## src/rtl/reg_dump_pkg.sv

```systemverilog
// Shared types and constants for the register-file dump engine.
package reg_dump_pkg;

  typedef enum logic [2:0] {
    IDLE,
    HEADER,
    LOAD,
    SEND,
    DONE
  } state_t;

  localparam logic [7:0] DEFAULT_HEADER_BYTE = 8'hA5;

  function automatic int bytes_per_reg(input int reg_width);
    return reg_width / 8;
  endfunction

endpackage

```

## src/rtl/reg_dump_if.sv

```systemverilog
// Byte stream valid/ready bus from the dump engine towards the debug TX path.
interface reg_dump_if;
  logic [7:0] tx_data;
  logic       tx_valid;
  logic       tx_ready;

  modport master (output tx_data, output tx_valid, input tx_ready);
  modport slave  (input tx_data, input tx_valid, output tx_ready);
endinterface

```

## src/rtl/word_serializer.sv

```systemverilog
// Holds one register word and presents its bytes LSB first; last_o flags the final byte.
module word_serializer
  import reg_dump_pkg::*;
#(
  parameter int WIDTH = 32
) (
  input  logic             clk,
  input  logic             rst_n,
  input  logic             clr_i,
  input  logic             load_i,
  input  logic [WIDTH-1:0] word_i,
  input  logic             advance_i,
  output logic [7:0]       byte_o,
  output logic             last_o
);

  localparam int BPR   = bytes_per_reg(WIDTH);
  localparam int IDX_W = (BPR > 1) ? $clog2(BPR) : 1;
  localparam logic [IDX_W-1:0] LAST_IDX = IDX_W'(BPR - 1);

  logic [WIDTH-1:0] r_shift;
  logic [IDX_W-1:0] r_byte_idx;

  always_ff @(posedge clk or negedge rst_n) begin
    if (!rst_n) begin
      r_shift    <= '0;
      r_byte_idx <= '0;
    end else begin
      // Index returns to zero after the last byte so the next word starts clean.
      if (clr_i) begin
        r_byte_idx <= '0;
      end else if (advance_i) begin
        r_byte_idx <= last_o ? '0 : r_byte_idx + IDX_W'(1);
      end
      if (load_i) begin
        r_shift <= word_i;
      end else if (advance_i) begin
        r_shift <= r_shift >> 8;
      end
    end
  end

  assign byte_o = r_shift[7:0];
  assign last_o = (r_byte_idx == LAST_IDX);

endmodule

```

## src/rtl/reg_dump_unit.sv

```systemverilog
// Walks the register file through one read port and streams a header byte plus
// every register, little-endian, over a valid/ready byte bus.
module reg_dump_unit
  import reg_dump_pkg::*;
#(
  parameter int         REG_WIDTH   = 32,
  parameter int         NUM_REGS    = 32,
  parameter logic [7:0] HEADER_BYTE = DEFAULT_HEADER_BYTE
) (
  input  logic                 clk,
  input  logic                 rst_n,
  input  logic                 start_i,
  output logic                 busy_o,
  output logic                 done_o,
  output logic [4:0]           rf_addr_o,
  input  logic [REG_WIDTH-1:0] rf_data_i,
  reg_dump_if.master           tx
);

  localparam logic [4:0] LAST_REG = 5'(NUM_REGS - 1);

  state_t     r_state;
  state_t     w_next_state;
  logic [4:0] r_reg_idx;
  logic       w_start;
  logic       w_load;
  logic       w_advance;
  logic       w_last_byte;
  logic [7:0] w_byte;

  always_ff @(posedge clk or negedge rst_n) begin
    if (!rst_n) begin
      r_state <= IDLE;
    end else begin
      r_state <= w_next_state;
    end
  end

  always_comb begin
    w_next_state = r_state;
    w_start      = 1'b0;
    w_load       = 1'b0;
    w_advance    = 1'b0;
    busy_o       = 1'b1;
    done_o       = 1'b0;
    tx.tx_valid  = 1'b0;
    tx.tx_data   = '0;
    case (r_state)
      IDLE: begin
        busy_o = 1'b0;
        if (start_i) begin
          w_start      = 1'b1;
          w_next_state = HEADER;
        end
      end
      HEADER: begin
        tx.tx_valid = 1'b1;
        tx.tx_data  = HEADER_BYTE;
        if (tx.tx_ready) begin
          w_next_state = LOAD;
        end
      end
      LOAD: begin
        w_load       = 1'b1;
        w_next_state = SEND;
      end
      SEND: begin
        tx.tx_valid = 1'b1;
        tx.tx_data  = w_byte;
        if (tx.tx_ready) begin
          w_advance = 1'b1;
          if (w_last_byte) begin
            w_next_state = (r_reg_idx == LAST_REG) ? DONE : LOAD;
          end
        end
      end
      DONE: begin
        done_o       = 1'b1;
        w_next_state = IDLE;
      end
      default: w_next_state = IDLE;
    endcase
  end

  // reg_idx doubles as the registered read address, so it stays put through SEND.
  always_ff @(posedge clk or negedge rst_n) begin
    if (!rst_n) begin
      r_reg_idx <= '0;
    end else if (w_start) begin
      r_reg_idx <= '0;
    end else if (w_advance && w_last_byte && (r_reg_idx != LAST_REG)) begin
      r_reg_idx <= r_reg_idx + 5'd1;
    end
  end

  assign rf_addr_o = r_reg_idx;

  word_serializer #(
    .WIDTH (REG_WIDTH)
  ) u_ser (
    .clk       (clk),
    .rst_n     (rst_n),
    .clr_i     (w_start),
    .load_i    (w_load),
    .word_i    (rf_data_i),
    .advance_i (w_advance),
    .byte_o    (w_byte),
    .last_o    (w_last_byte)
  );

endmodule

```

## src/flat_wrapper.sv

```systemverilog
// flat-port wrapper written by rule: the top's interface ports become plain ports
module reg_dump_unit_flat import reg_dump_pkg::*;
#(
  parameter int         REG_WIDTH   = 32,
  parameter int         NUM_REGS    = 32,
  parameter logic [7:0] HEADER_BYTE = DEFAULT_HEADER_BYTE
)
  (clk, rst_n, start_i, busy_o, done_o, rf_addr_o, rf_data_i, tx_tx_data, tx_tx_valid, tx_tx_ready);
  reg_dump_if tx_i ();
  input  logic clk;
  input  logic rst_n;
  input  logic start_i;
  output logic busy_o;
  output logic done_o;
  output logic [4:0] rf_addr_o;
  input  logic [REG_WIDTH-1:0] rf_data_i;
  output wire logic [$bits(tx_i.tx_data)-1:0] tx_tx_data;
  output wire logic [$bits(tx_i.tx_valid)-1:0] tx_tx_valid;
  input wire logic [$bits(tx_i.tx_ready)-1:0] tx_tx_ready;
  assign tx_tx_data = tx_i.tx_data;
  assign tx_tx_valid = tx_i.tx_valid;
  assign tx_i.tx_ready = tx_tx_ready;
  reg_dump_unit #(.REG_WIDTH(REG_WIDTH), .NUM_REGS(NUM_REGS), .HEADER_BYTE(HEADER_BYTE)) u_core (.clk(clk), .rst_n(rst_n), .start_i(start_i), .busy_o(busy_o), .done_o(done_o), .rf_addr_o(rf_addr_o), .rf_data_i(rf_data_i), .tx(tx_i));
endmodule
```

## config.mk

```make
export PLATFORM = ihp-sg13g2
export DESIGN_NAME = reg_dump_unit_flat
export DESIGN_NICKNAME = d
export VERILOG_FILES = /design/src/rtl/reg_dump_pkg.sv /design/src/rtl/reg_dump_if.sv /design/src/rtl/word_serializer.sv /design/src/rtl/reg_dump_unit.sv /design/src/flat_wrapper.sv
export SDC_FILE = /design/constraint.sdc
export NUM_CORES = 1
export LEC_CHECK = 0
export ABC_AREA = 1
export BUFFER_PORTS_ARGS = -buffer_cell sg13g2_buf_2
export CAP_MARGIN = 20
export CORE_UTILIZATION = 49
export CTS_CLUSTER_SIZE = 7
export DETAILED_ROUTE_END_ITERATION = 10
export PLACE_DENSITY = 0.78
export RECOVER_POWER = 25
export SLEW_MARGIN = 20
export SYNTH_ARGS = -nofsm -noshare
export SYNTH_HDL_FRONTEND = slang
export SYNTH_SLANG_ARGS = --single-unit
```

## constraint.sdc

```tcl
create_clock -name clk -period 1.1 [get_ports clk]
set_clock_uncertainty 0.15 [all_clocks]
set_input_delay 0.165 -clock clk [delete_from_list [all_inputs] [get_ports clk]]
set_output_delay 0.165 -clock clk [all_outputs]
set_load 0.03 [all_outputs]
```

==> run summary, run 1 <==
die height = 123 um
Crit Path Max Fanout = 5
Peak VDD IR = 8.18 mV
status = finished with violations
filler cell count = 261
Warnings, synthesis = 1
reg2reg path depth = 7
switching share of power = 30.0%
CORE AREA = 7220 sq um
Starting Density = 52.1%
std cell rows = 22
initial antenna violation count = 0
drc violations = 0
first-pass GRT wire length = 12600 um
n_diodes = 0
Clock Path Buffers = 2
Die Area = 15000 sq um
Net Count, Synth = 280
combinational share of power = 44.7%
Final Cycle Share = 114%
hold wc startpoint = rf_data_i[14]
r2r setup slk = -150 ps
CP startpoint kind = register
number of DRC markers in iteration 0 = 95
Final nets = 406
number of global-route vias before repair = 2058
part of the Yosys area used for sequential elements = 54.7%
antenna-violating nets left = 0
worst r2r src = u_core.r_state[0]
leading cell type in the layout, fill and taps excluded = buf_2
clock share of power = 9.7%
total wire length = 8560 um
Die Wd = 123 um
WL Metal3 = 3540 um
Tot GR Track Use = 7.37%
WL Metal4 = 273 um
Final Hold Fails = 0
worst setup path class = reg -> out
DR vias/cell = 5.62
Hold Crit Depth = 3
share of cells above drive strength 1 = 36.9%
most frequent cells in the layout = buf_2 (58), dfrbpq_1 (40), nand2_1 (29), o21ai_1 (29), nand3_1 (26)
CTS buffer count = 9
register share of total power = 45.6%
Yosys reg bits = 42
CTS tree = done
R2R Path End = u_core.u_ser.r_shift[13]
clk root buf = buf_4
Reg clk slew, reported paths = 40 ps
# clock sinks = 42
detailed-route via count = 2101
max-cap violations = 0
Routed Metal2 length = 4750 um
fin worst setup slack = -151 ps
PD cells = 1220 nW/um^2
Tapcells = 0
DP HPWL = 5910 um
max-fanout violation count = 0
max layer used = Metal4
Distinct cells, synth = 22
Final Max Slew Viols = 0
final setup fails = 52
Cells after Synth = 244
internal power = 0.00481 W
fin crit period = 1250 ps
wire per inst = 22.9 um
LEAKAGE = 160 nW
Sw Pwr = 0.00206 W
WHS = 13.8 ps
Max-slew headroom = 89.7%
fmax = 0.800 GHz
Clock Latency Late Sink = 220 ps
Multi-input gate area = 1580 sq um
Synth-to-Final Area Change = 50.3%
# IOs = 52
Post-Place Setup Slack = -27.6 ps
RSZ-0062 raised after global routing = true
Tot Pwr = 0.00687 W
Port Buffers = 51
pin count of the biggest net entering global routing = 9
total gr overflow = 0
Arr. time, crit path = 940 ps
Register Area = 2060 sq um
Tightest Pin Transition = 259 ps
CTS H-tree depth = 3
CP Capture Type = output port
failing checks = negative setup slack
Worst Hold Path EP = u_core.u_ser.r_shift[14]
worst hold path class = in -> reg
Worst EP required = 780 ps
routability cong. = 0.511
mapped cell area = 3760 sq um
Syn Area/Cell = 15.4 sq um
setup TNS = -5030 ps
First-pass DRT Iterations = 4
-- cells by family (layout without fill, tap and decap cells) --
family          after synthesis  count (layout)  share of synthesized area, %
simple gates                112             112                          24.9
compound gates               51              51                          12.5
flops                        42              42                          54.7
buf+inv                      36             166                          6.75
xor+xnor                      3               3                          1.16
-- area by class of cell --
| class | count | area share (%) |
|---|---|---|
| multi-input cells | 166 | 28.0 |
| inverters | 25 | 2.89 |
| flip-flops and latches | 42 | 36.5 |
| repair buffers | 126 | 29.7 |
| clock inverters | 6 | 0.578 |
| clock buffers | 9 | 2.31 |
-- power groups by stage --
stage               Clock (W)  Combinational, W  Sequential, W
floorplan                   0           0.00133        0.00311
global placement            0           0.00205        0.00311
detailed placement          0           0.00211        0.00313
CTS                  0.000683           0.00266        0.00311
global route         0.000731           0.00331        0.00317
finish               0.000669           0.00307        0.00313
-- worst max path at each step --
stage,start,to,slack (ps),cells after the start
after floorplan,u_core.rf_addr_o[2],u_core.rf_addr_o[0],1,6
after global placement,u_core.r_state[0],u_core.rf_addr_o[0],20,8
after detailed placement,u_core.r_state[0],tx_tx_data[5],-30,5
after CTS,u_core.r_state[0],tx_tx_data[5],-110,5
after global routing,u_core.r_state[0],tx_tx_data[1],-240,5
final,u_core.r_state[0],tx_tx_data[1],-150,5
-- timing repair --
item / 4_1_cts / 5_1_grt
cloned: 0 / 0
hold buffers: 19 / 3
hold endpoints to repair: 19 / 3
resized for setup: 46 / 36
setup buffers: 7 / 3
endpoints found under the setup margin: 21 / 52
pin swaps: 18 / 10
-- synth_stat cells --
library cell  instances  area, sq um
nor4_1                1         10.9
nand2b_1              1         9.07
nor2_1               10         72.6
a21oi_1              18          163
o21ai_1              29          263
nand4_1               1         10.9
dfrbpq_1             42         2060
inv_2                 4         29.0
buf_1                 3         21.8
nand2_1              45          327
nand3_1              26          236
buf_4                 3         43.5
xnor2_1               2         29.0
buf_2                 5         45.4
nor3_1                2         18.1
nor2b_1              20          181
xor2_1                1         14.5
nor2_2                4         43.5
a22oi_1               4         43.4
nand2_2               1         10.9
inv_1                21          114
nor3_2                1         16.3
-- layer usage --
metal,vias to the layer above,GRT usage (%)
Metal1,1091,-
Metal2,965,19.6
Metal3,45,11.0
Metal4,0,0
Metal5,-,0
-- worst max-delay path, cell delays in order, from the launching register on --
cell and delay [ps]:
dfrbpq_1 190, buf_1 80, nand3_1 130, buf_2 140, nor2b_1 60, buf_2 120
-- flip-flops by register name, indices dropped and copies added, names as in the netlist --
signal,flops
u_core.u_ser.r_shift,32
u_core.rf_addr_o,5
u_core.r_state,3
u_core.u_ser.r_byte_idx,2
-- per-stage QoR --
step	instance area [sq um]	utilization (%)	cells
after floorplan	3770	-	244
after global placement	4590	63.6	327
after detailed placement	4590	63.6	327
after CTS	5360	74.2	368
after global routing	5650	78.3	374
final	5650	78.3	374
Note: power is estimated with default switching activity, not from simulation.
==> run 2, diff against run 1 <==
- CELL_PAD_IN_SITES_DETAIL_PLACEMENT: not set -> 1
- CELL_PAD_IN_SITES_GLOBAL_PLACEMENT: not set -> 1
- CORE_UTILIZATION: 49 -> 38
- PLACE_DENSITY: 0.78 -> not set
- PLACE_DENSITY_LB_ADDON: not set -> 0.1
==> run 2 against run 1 <==
The run still ends with negative setup slack unresolved. Clock-buffer cell count stayed put. Non-clock buffer count rose by 21. Worst hold slack better by 4.0 ps. Clock power grew 4.8%. Critical path type is now reg -> reg. Largest power group is now combinational logic.
==> run summary, run 2 (synthesis gave the netlist of run 1 again) <==
Critical path buffers and inverters = 5 (+2)
wire per inst = 26.2 um (+15%)
Die Wd = 134 um (+9.7%)
final setup fails = 53 (+1.9%)
most frequent cells in the layout = buf_2 (67), dfrbpq_1 (38), nand2_1 (29), o21ai_1 (29)
PD cells = 1240 nW/um^2 (+1.8%)
Tapcells = 0 (unchanged)
Worst EP required = 1040 ps (+260 ps)
RSZ-0062 raised after global routing = true
design area = 5970 sq um (+5.6%)
Placed Instance Area = 4550 sq um (-0.95%)
Final nets = 427 (+5.2%)
Port Buffers = 51 (unchanged)
Die Area = 18100 sq um (+20%)
Tot GR Track Use = 7.33% (-0.036 points)
number of global-route vias before repair = 2304 (+12%)
Final Hold Fails = 0 (unchanged)
status = finished with violations
# IOs = 52 (unchanged)
# clock sinks = 42 (unchanged)
pin count of the biggest net entering global routing = 9 (unchanged)
Clock Path Buffers = 2 (unchanged)
first-pass GRT wire length = 14700 um (+16%)
DP HPWL = 6470 um (+9.4%)
Final Cycle Share = 119% (+5.4 points)
final core occ = 63.9% (-14 points)
DR vias/cell = 5.60 (-0.31%)
antenna-violating nets left = 0 (unchanged)
CTS buffer count = 9 (unchanged)
Starting Density = 40.3% (-12 points)
total gr overflow = 0 (unchanged)
n_diodes = 0 (unchanged)
Synth-to-Final Area Change = 58.8%
Clock Latency Late Sink = 230 ps (about the same)
share of cells above drive strength 1 = 42.3% (+5.4 points)
CTS H-tree depth = 3 (unchanged)
setup TNS = -7510 ps (-2480 ps)
Biggest register = u_core.u_ser.r_shift
initial antenna violation count = 0 (unchanged)
LEAKAGE = 225 nW (+41%)
worst hold path class = in -> reg
Post-Place Setup Slack = -104 ps (-76.0 ps)
CORE AREA = 9340 sq um (+29%)
CTS tree = done
detailed-route via count = 2212 (+5.3%)
fin crit period = 1310 ps (+59.2 ps)
max-fanout violation count = 0 (unchanged)
die height = 134 um (+9.7%)
worst setup path class = reg -> reg
CP startpoint kind = register
r2r setup slk = -210 ps (-60 ps)
clk root buf = buf_4
max reg flops = 32 (unchanged)
Final Max Slew Viols = 0 (unchanged)
max-cap violations = 0 (unchanged)
First-pass DRT Iterations = 4 (unchanged)
Peak VDD IR = 21.6 mV (+160%)
Crit Path Max Fanout = 3 (-2)
Largest stage delay, worst path = 200 ps (about the same)
number of DRC markers in iteration 0 = 172 (+81%)
Top cell by count, worst path = buf_2
std cell rows = 25 (+14%)
total wire length = 10400 um (+21%)
fmax = 0.763 GHz (-4.5%)
leading cell type in the layout, fill and taps excluded = buf_2
failing checks = negative setup slack
routability cong. = 0.467 (-8.6%)
critical path, cell by cell = inv_4 > nand3_1 > buf_2 > buf_2 > nor3_2 > buf_2 > buf_1 > nand3_1 > a21oi_1
drc violations = 0 (unchanged)
Tot Pwr = 0.00739 W (+7.5%)
Tightest Pin Transition = 253 ps (-5.54 ps)
Max-slew headroom = 89.9% (+0.22 points)
Reg clk slew, reported paths = 50 ps (about the same)
CP delay by family, top = buffers and inverters
fin worst setup slack = -210 ps (-59.2 ps)
CP Capture Type = register
Slowest cell on crit path = dfrbpq_2
Arr. time, crit path = 1250 ps (+310 ps)
==> run 2: changes by cell type in the layout (fill, tap and decap cells not counted), moves of 3 or more <==
cell     delta
buf_8       +6
nor2_2      +3
nor2b_2     +5
buf_2       +9
nor2_1      -3
buf_1       +6
nor2b_1     -5
==> run 2: metal layers <==
metal	up-vias	track usage (%)	wire length (um)	share of wire [%]
Metal1	1136	-	-	-
Metal2	1044	19.7	6170	60
Metal3	32	10.7	4000	39
Metal4	0	0	172	1.7
Metal5	-	0	0	0
==> run 2: final cells by class <==
class / instances / area, sq um
clock buffer: 9 / 131
clock inverter: 6 / 32.7
fill: 598 / 3370
inverter: 25 / 172
multi-input combinational: 166 / 1620
sequential: 42 / 2060
timing repair buffer: 147 / 1950
==> run 2: worst paths after layout <==
kind	start	endpoint	cells after the start
min in group asynchronous	rst_n	u_core.u_ser.r_shift[29]	1
worst min-delay path	rf_data_i[13]	u_core.u_ser.r_shift[13]	3
worst max-delay path	u_core.r_state[2]	u_core.rf_addr_o[4]	9
max in group asynchronous	rst_n	u_core.u_ser.r_byte_idx[1]	3
worst min register to register	u_core.u_ser.r_byte_idx[1]	u_core.u_ser.r_byte_idx[1]	2
worst max register to register	u_core.r_state[2]	u_core.rf_addr_o[4]	9
==> run 2: through the flow <==
step	instances	hold WS (ps)
floorplan	244	112
global placement	327	131
detailed placement	327	133
CTS	385	2.02
global route	395	5.42
finish	395	17.8
==> run 2: power by group <==
group          switching, W  internal [W]
combinational       0.00169       0.00186
sequential         0.000200       0.00294
clock              0.000383      0.000318
==> run 2: what timing repair did <==
action                                  4_1_cts  5_1_grt
setup buffers                                24       16
resized for setup                            64       59
hold buffers                                 21        0
pin swaps                                    11       22
endpoints found under the setup margin       46       53
endpoints found under the hold margin        21        0
==> run 2: tightest hold or removal path: stages <==
cell and delay [ps]:
buf_2 60, a21oi_1 70, o21ai_1 60
==> run 3, diff against run 2 <==
- TNS_END_PERCENT: not set -> 20
==> run 3 against run 2 <==
The flow still finishes with violations (negative setup slack). Sequential share of layout area up 3.2 points. Clock-buffer cell count unchanged. Sequential power about the same. First-iteration DRC count is 58% lower. Maximum frequency grew 3.9%. Core utilization fell by 5.4 points. Sequential cell count did not move.
==> run summary, run 3 (synthesis gave the netlist of run 1 again) <==
status = finished with violations
failing checks = negative setup slack
CTS tree = done
die height = 134 um (unchanged)
detailed-route via count = 2030 (-8.2%)
Routed Metal2 length = 5300 um (-14%)
pin count of the biggest net entering global routing = 9 (unchanged)
Die Area = 18100 sq um (unchanged)
number of DRC markers in iteration 0 = 72 (-58%)
R2R Path End = u_core.u_ser.r_shift[9]
max-fanout violation count = 0 (unchanged)
WHS = 10.3 ps (-7.46 ps)
Max-slew headroom = 90.4% (+0.46 points)
Worst EP required = 780 ps (-260 ps)
fin crit period = 1260 ps (-49.5 ps)
Starting Density = 40.3% (unchanged)
n_diodes = 0 (unchanged)
total wire length = 9080 um (-12%)
# clock sinks = 42 (unchanged)
setup TNS = -5870 ps (+1630 ps)
Biggest register = u_core.u_ser.r_shift
DP HPWL = 6470 um (unchanged)
max-cap violations = 0 (unchanged)
Tightest Pin Transition = 242 ps (-11.5 ps)
filler cell count = 624 (+4.3%)
number of global-route vias before repair = 2283 (-0.91%)
worst hold path class = in -> reg
Port Buffers = 51 (unchanged)
Worst Hold Path EP = u_core.u_ser.r_shift[10]
r2r setup slk = -160 ps (+50 ps)
# IOs = 52 (unchanged)
CTS buffer count = 9 (unchanged)
most frequent cells in the layout = buf_2 (63), nand2_1 (41), dfrbpq_1 (38)
Final nets = 415 (-2.8%)
leading cell type in the layout, fill and taps excluded = buf_2
wire per inst = 23.7 um (-9.5%)
Final Cycle Share = 115% (-4.5 points)
Clock Path Buffers = 2 (unchanged)
LEAKAGE = 247 nW (+9.5%)
Tapcells = 0 (unchanged)
routability cong. = 0.467 (unchanged)
hold wc startpoint = rf_data_i[10]
clk root buf = buf_4
Reg clk slew, reported paths = 50 ps (about the same)
Final Hold Fails = 0 (unchanged)
Clock Latency Late Sink = 230 ps (about the same)
final setup fails = 53 (unchanged)
Die Wd = 134 um (unchanged)
final core occ = 58.5% (-5.4 points)
std cell rows = 25 (unchanged)
First-pass DRT Iterations = 4 (unchanged)
fmax = 0.793 GHz (+3.9%)
Multi-input gate area = 1530 sq um (-5.8%)
antenna-violating nets left = 0 (unchanged)
fin worst setup slack = -160 ps (+49.5 ps)
PD cells = 1200 nW/um^2 (-3.2%)
Tot GR Track Use = 7.12% (-0.22 points)
total gr overflow = 0 (unchanged)
share of cells above drive strength 1 = 32.1% (-10 points)
Arr. time, crit path = 950 ps (-300 ps)
first-pass GRT wire length = 14200 um (-2.9%)
CORE AREA = 9340 sq um (unchanged)
WL Metal4 = 24 um (-86%)
Register Area = 2060 sq um (unchanged)
CTS H-tree depth = 3 (unchanged)
max reg flops = 32 (unchanged)
drc violations = 0 (unchanged)
Hold Crit Depth = 3 (unchanged)
DR vias/cell = 5.30 (-5.4%)
RSZ-0062 raised after global routing = true
Final Max Slew Viols = 0 (unchanged)
Peak VDD IR = 11.1 mV (-49%)
CP startpoint kind = register
Crit Path Max Fanout = 6 (+3)
worst r2r src = u_core.r_state[2]
WL Metal3 = 3760 um (-6.1%)
CP Capture Type = output port
reg2reg path depth = 8 (-1)
initial antenna violation count = 0 (unchanged)
Synth-to-Final Area Change = 45.4%
worst setup path class = reg -> out
[run 3: worst max-delay path, cell delays in order (launching register included)]
cell and delay, ps:
dfrbpq_2 200, inv_4 30, buf_1 80, buf_8 80
nand2_2 110, a21oi_2 110, buf_8 110
[run 3: worst max path at each step]
stage | end | cells past startpoint | from
after floorplan | u_core.rf_addr_o[0] | 6 | u_core.rf_addr_o[2]
after global placement | u_core.u_ser.r_shift[16] | 8 | u_core.r_state[0]
after detailed placement | u_core.u_ser.r_shift[3] | 6 | u_core.r_state[0]
after CTS | tx_tx_data[6] | 6 | u_core.r_state[2]
after global routing | u_core.u_ser.r_shift[17] | 8 | u_core.r_state[2]
final | tx_tx_data[7] | 6 | u_core.r_state[2]
[run 3: cell type report]
class,count,share of cell area (%)
Sequential cell,42,37.8
Timing Repair Buffer,135,28.4
Multi-Input combinational cell,166,28.0
Inverter,25,2.92
Clock inverter,6,0.597
Clock buffer,9,2.39
[run 3: layer usage]
metal	track usage [%]	part of all wire, %	up-vias
Metal1	-	-	1108
Metal2	18.8	58	914
Metal3	10.6	41	8
Metal4	0	0.26	0
Metal5	0	0	-
[run 3: per-stage QoR]
stage                     total power (W)  area [sq um]  setup slack, ps  cells
after global placement            0.00518          4550            -50.5    327
after floorplan                   0.00443          3770             1.32    244
after detailed placement          0.00525          4550             -104    327
after global routing              0.00694          5470             -264    383
final                             0.00655          5470             -160    383
after CTS                         0.00638          5340             -185    376
[run 3: power by group]
group / internal, W / switching, W
clock network: 0.000317 / 0.000366
registers: 0.00294 / 0.000173
logic: 0.00130 / 0.00146
[run 3: timing repair]
action,4_1_cts,5_1_grt
hold buffers,21,1
hold endpoints to repair,21,1
gates resized for setup,37,24
cloned,0,0
endpoints found under the setup margin,46,53
setup buffers,13,8
pin swaps,10,6
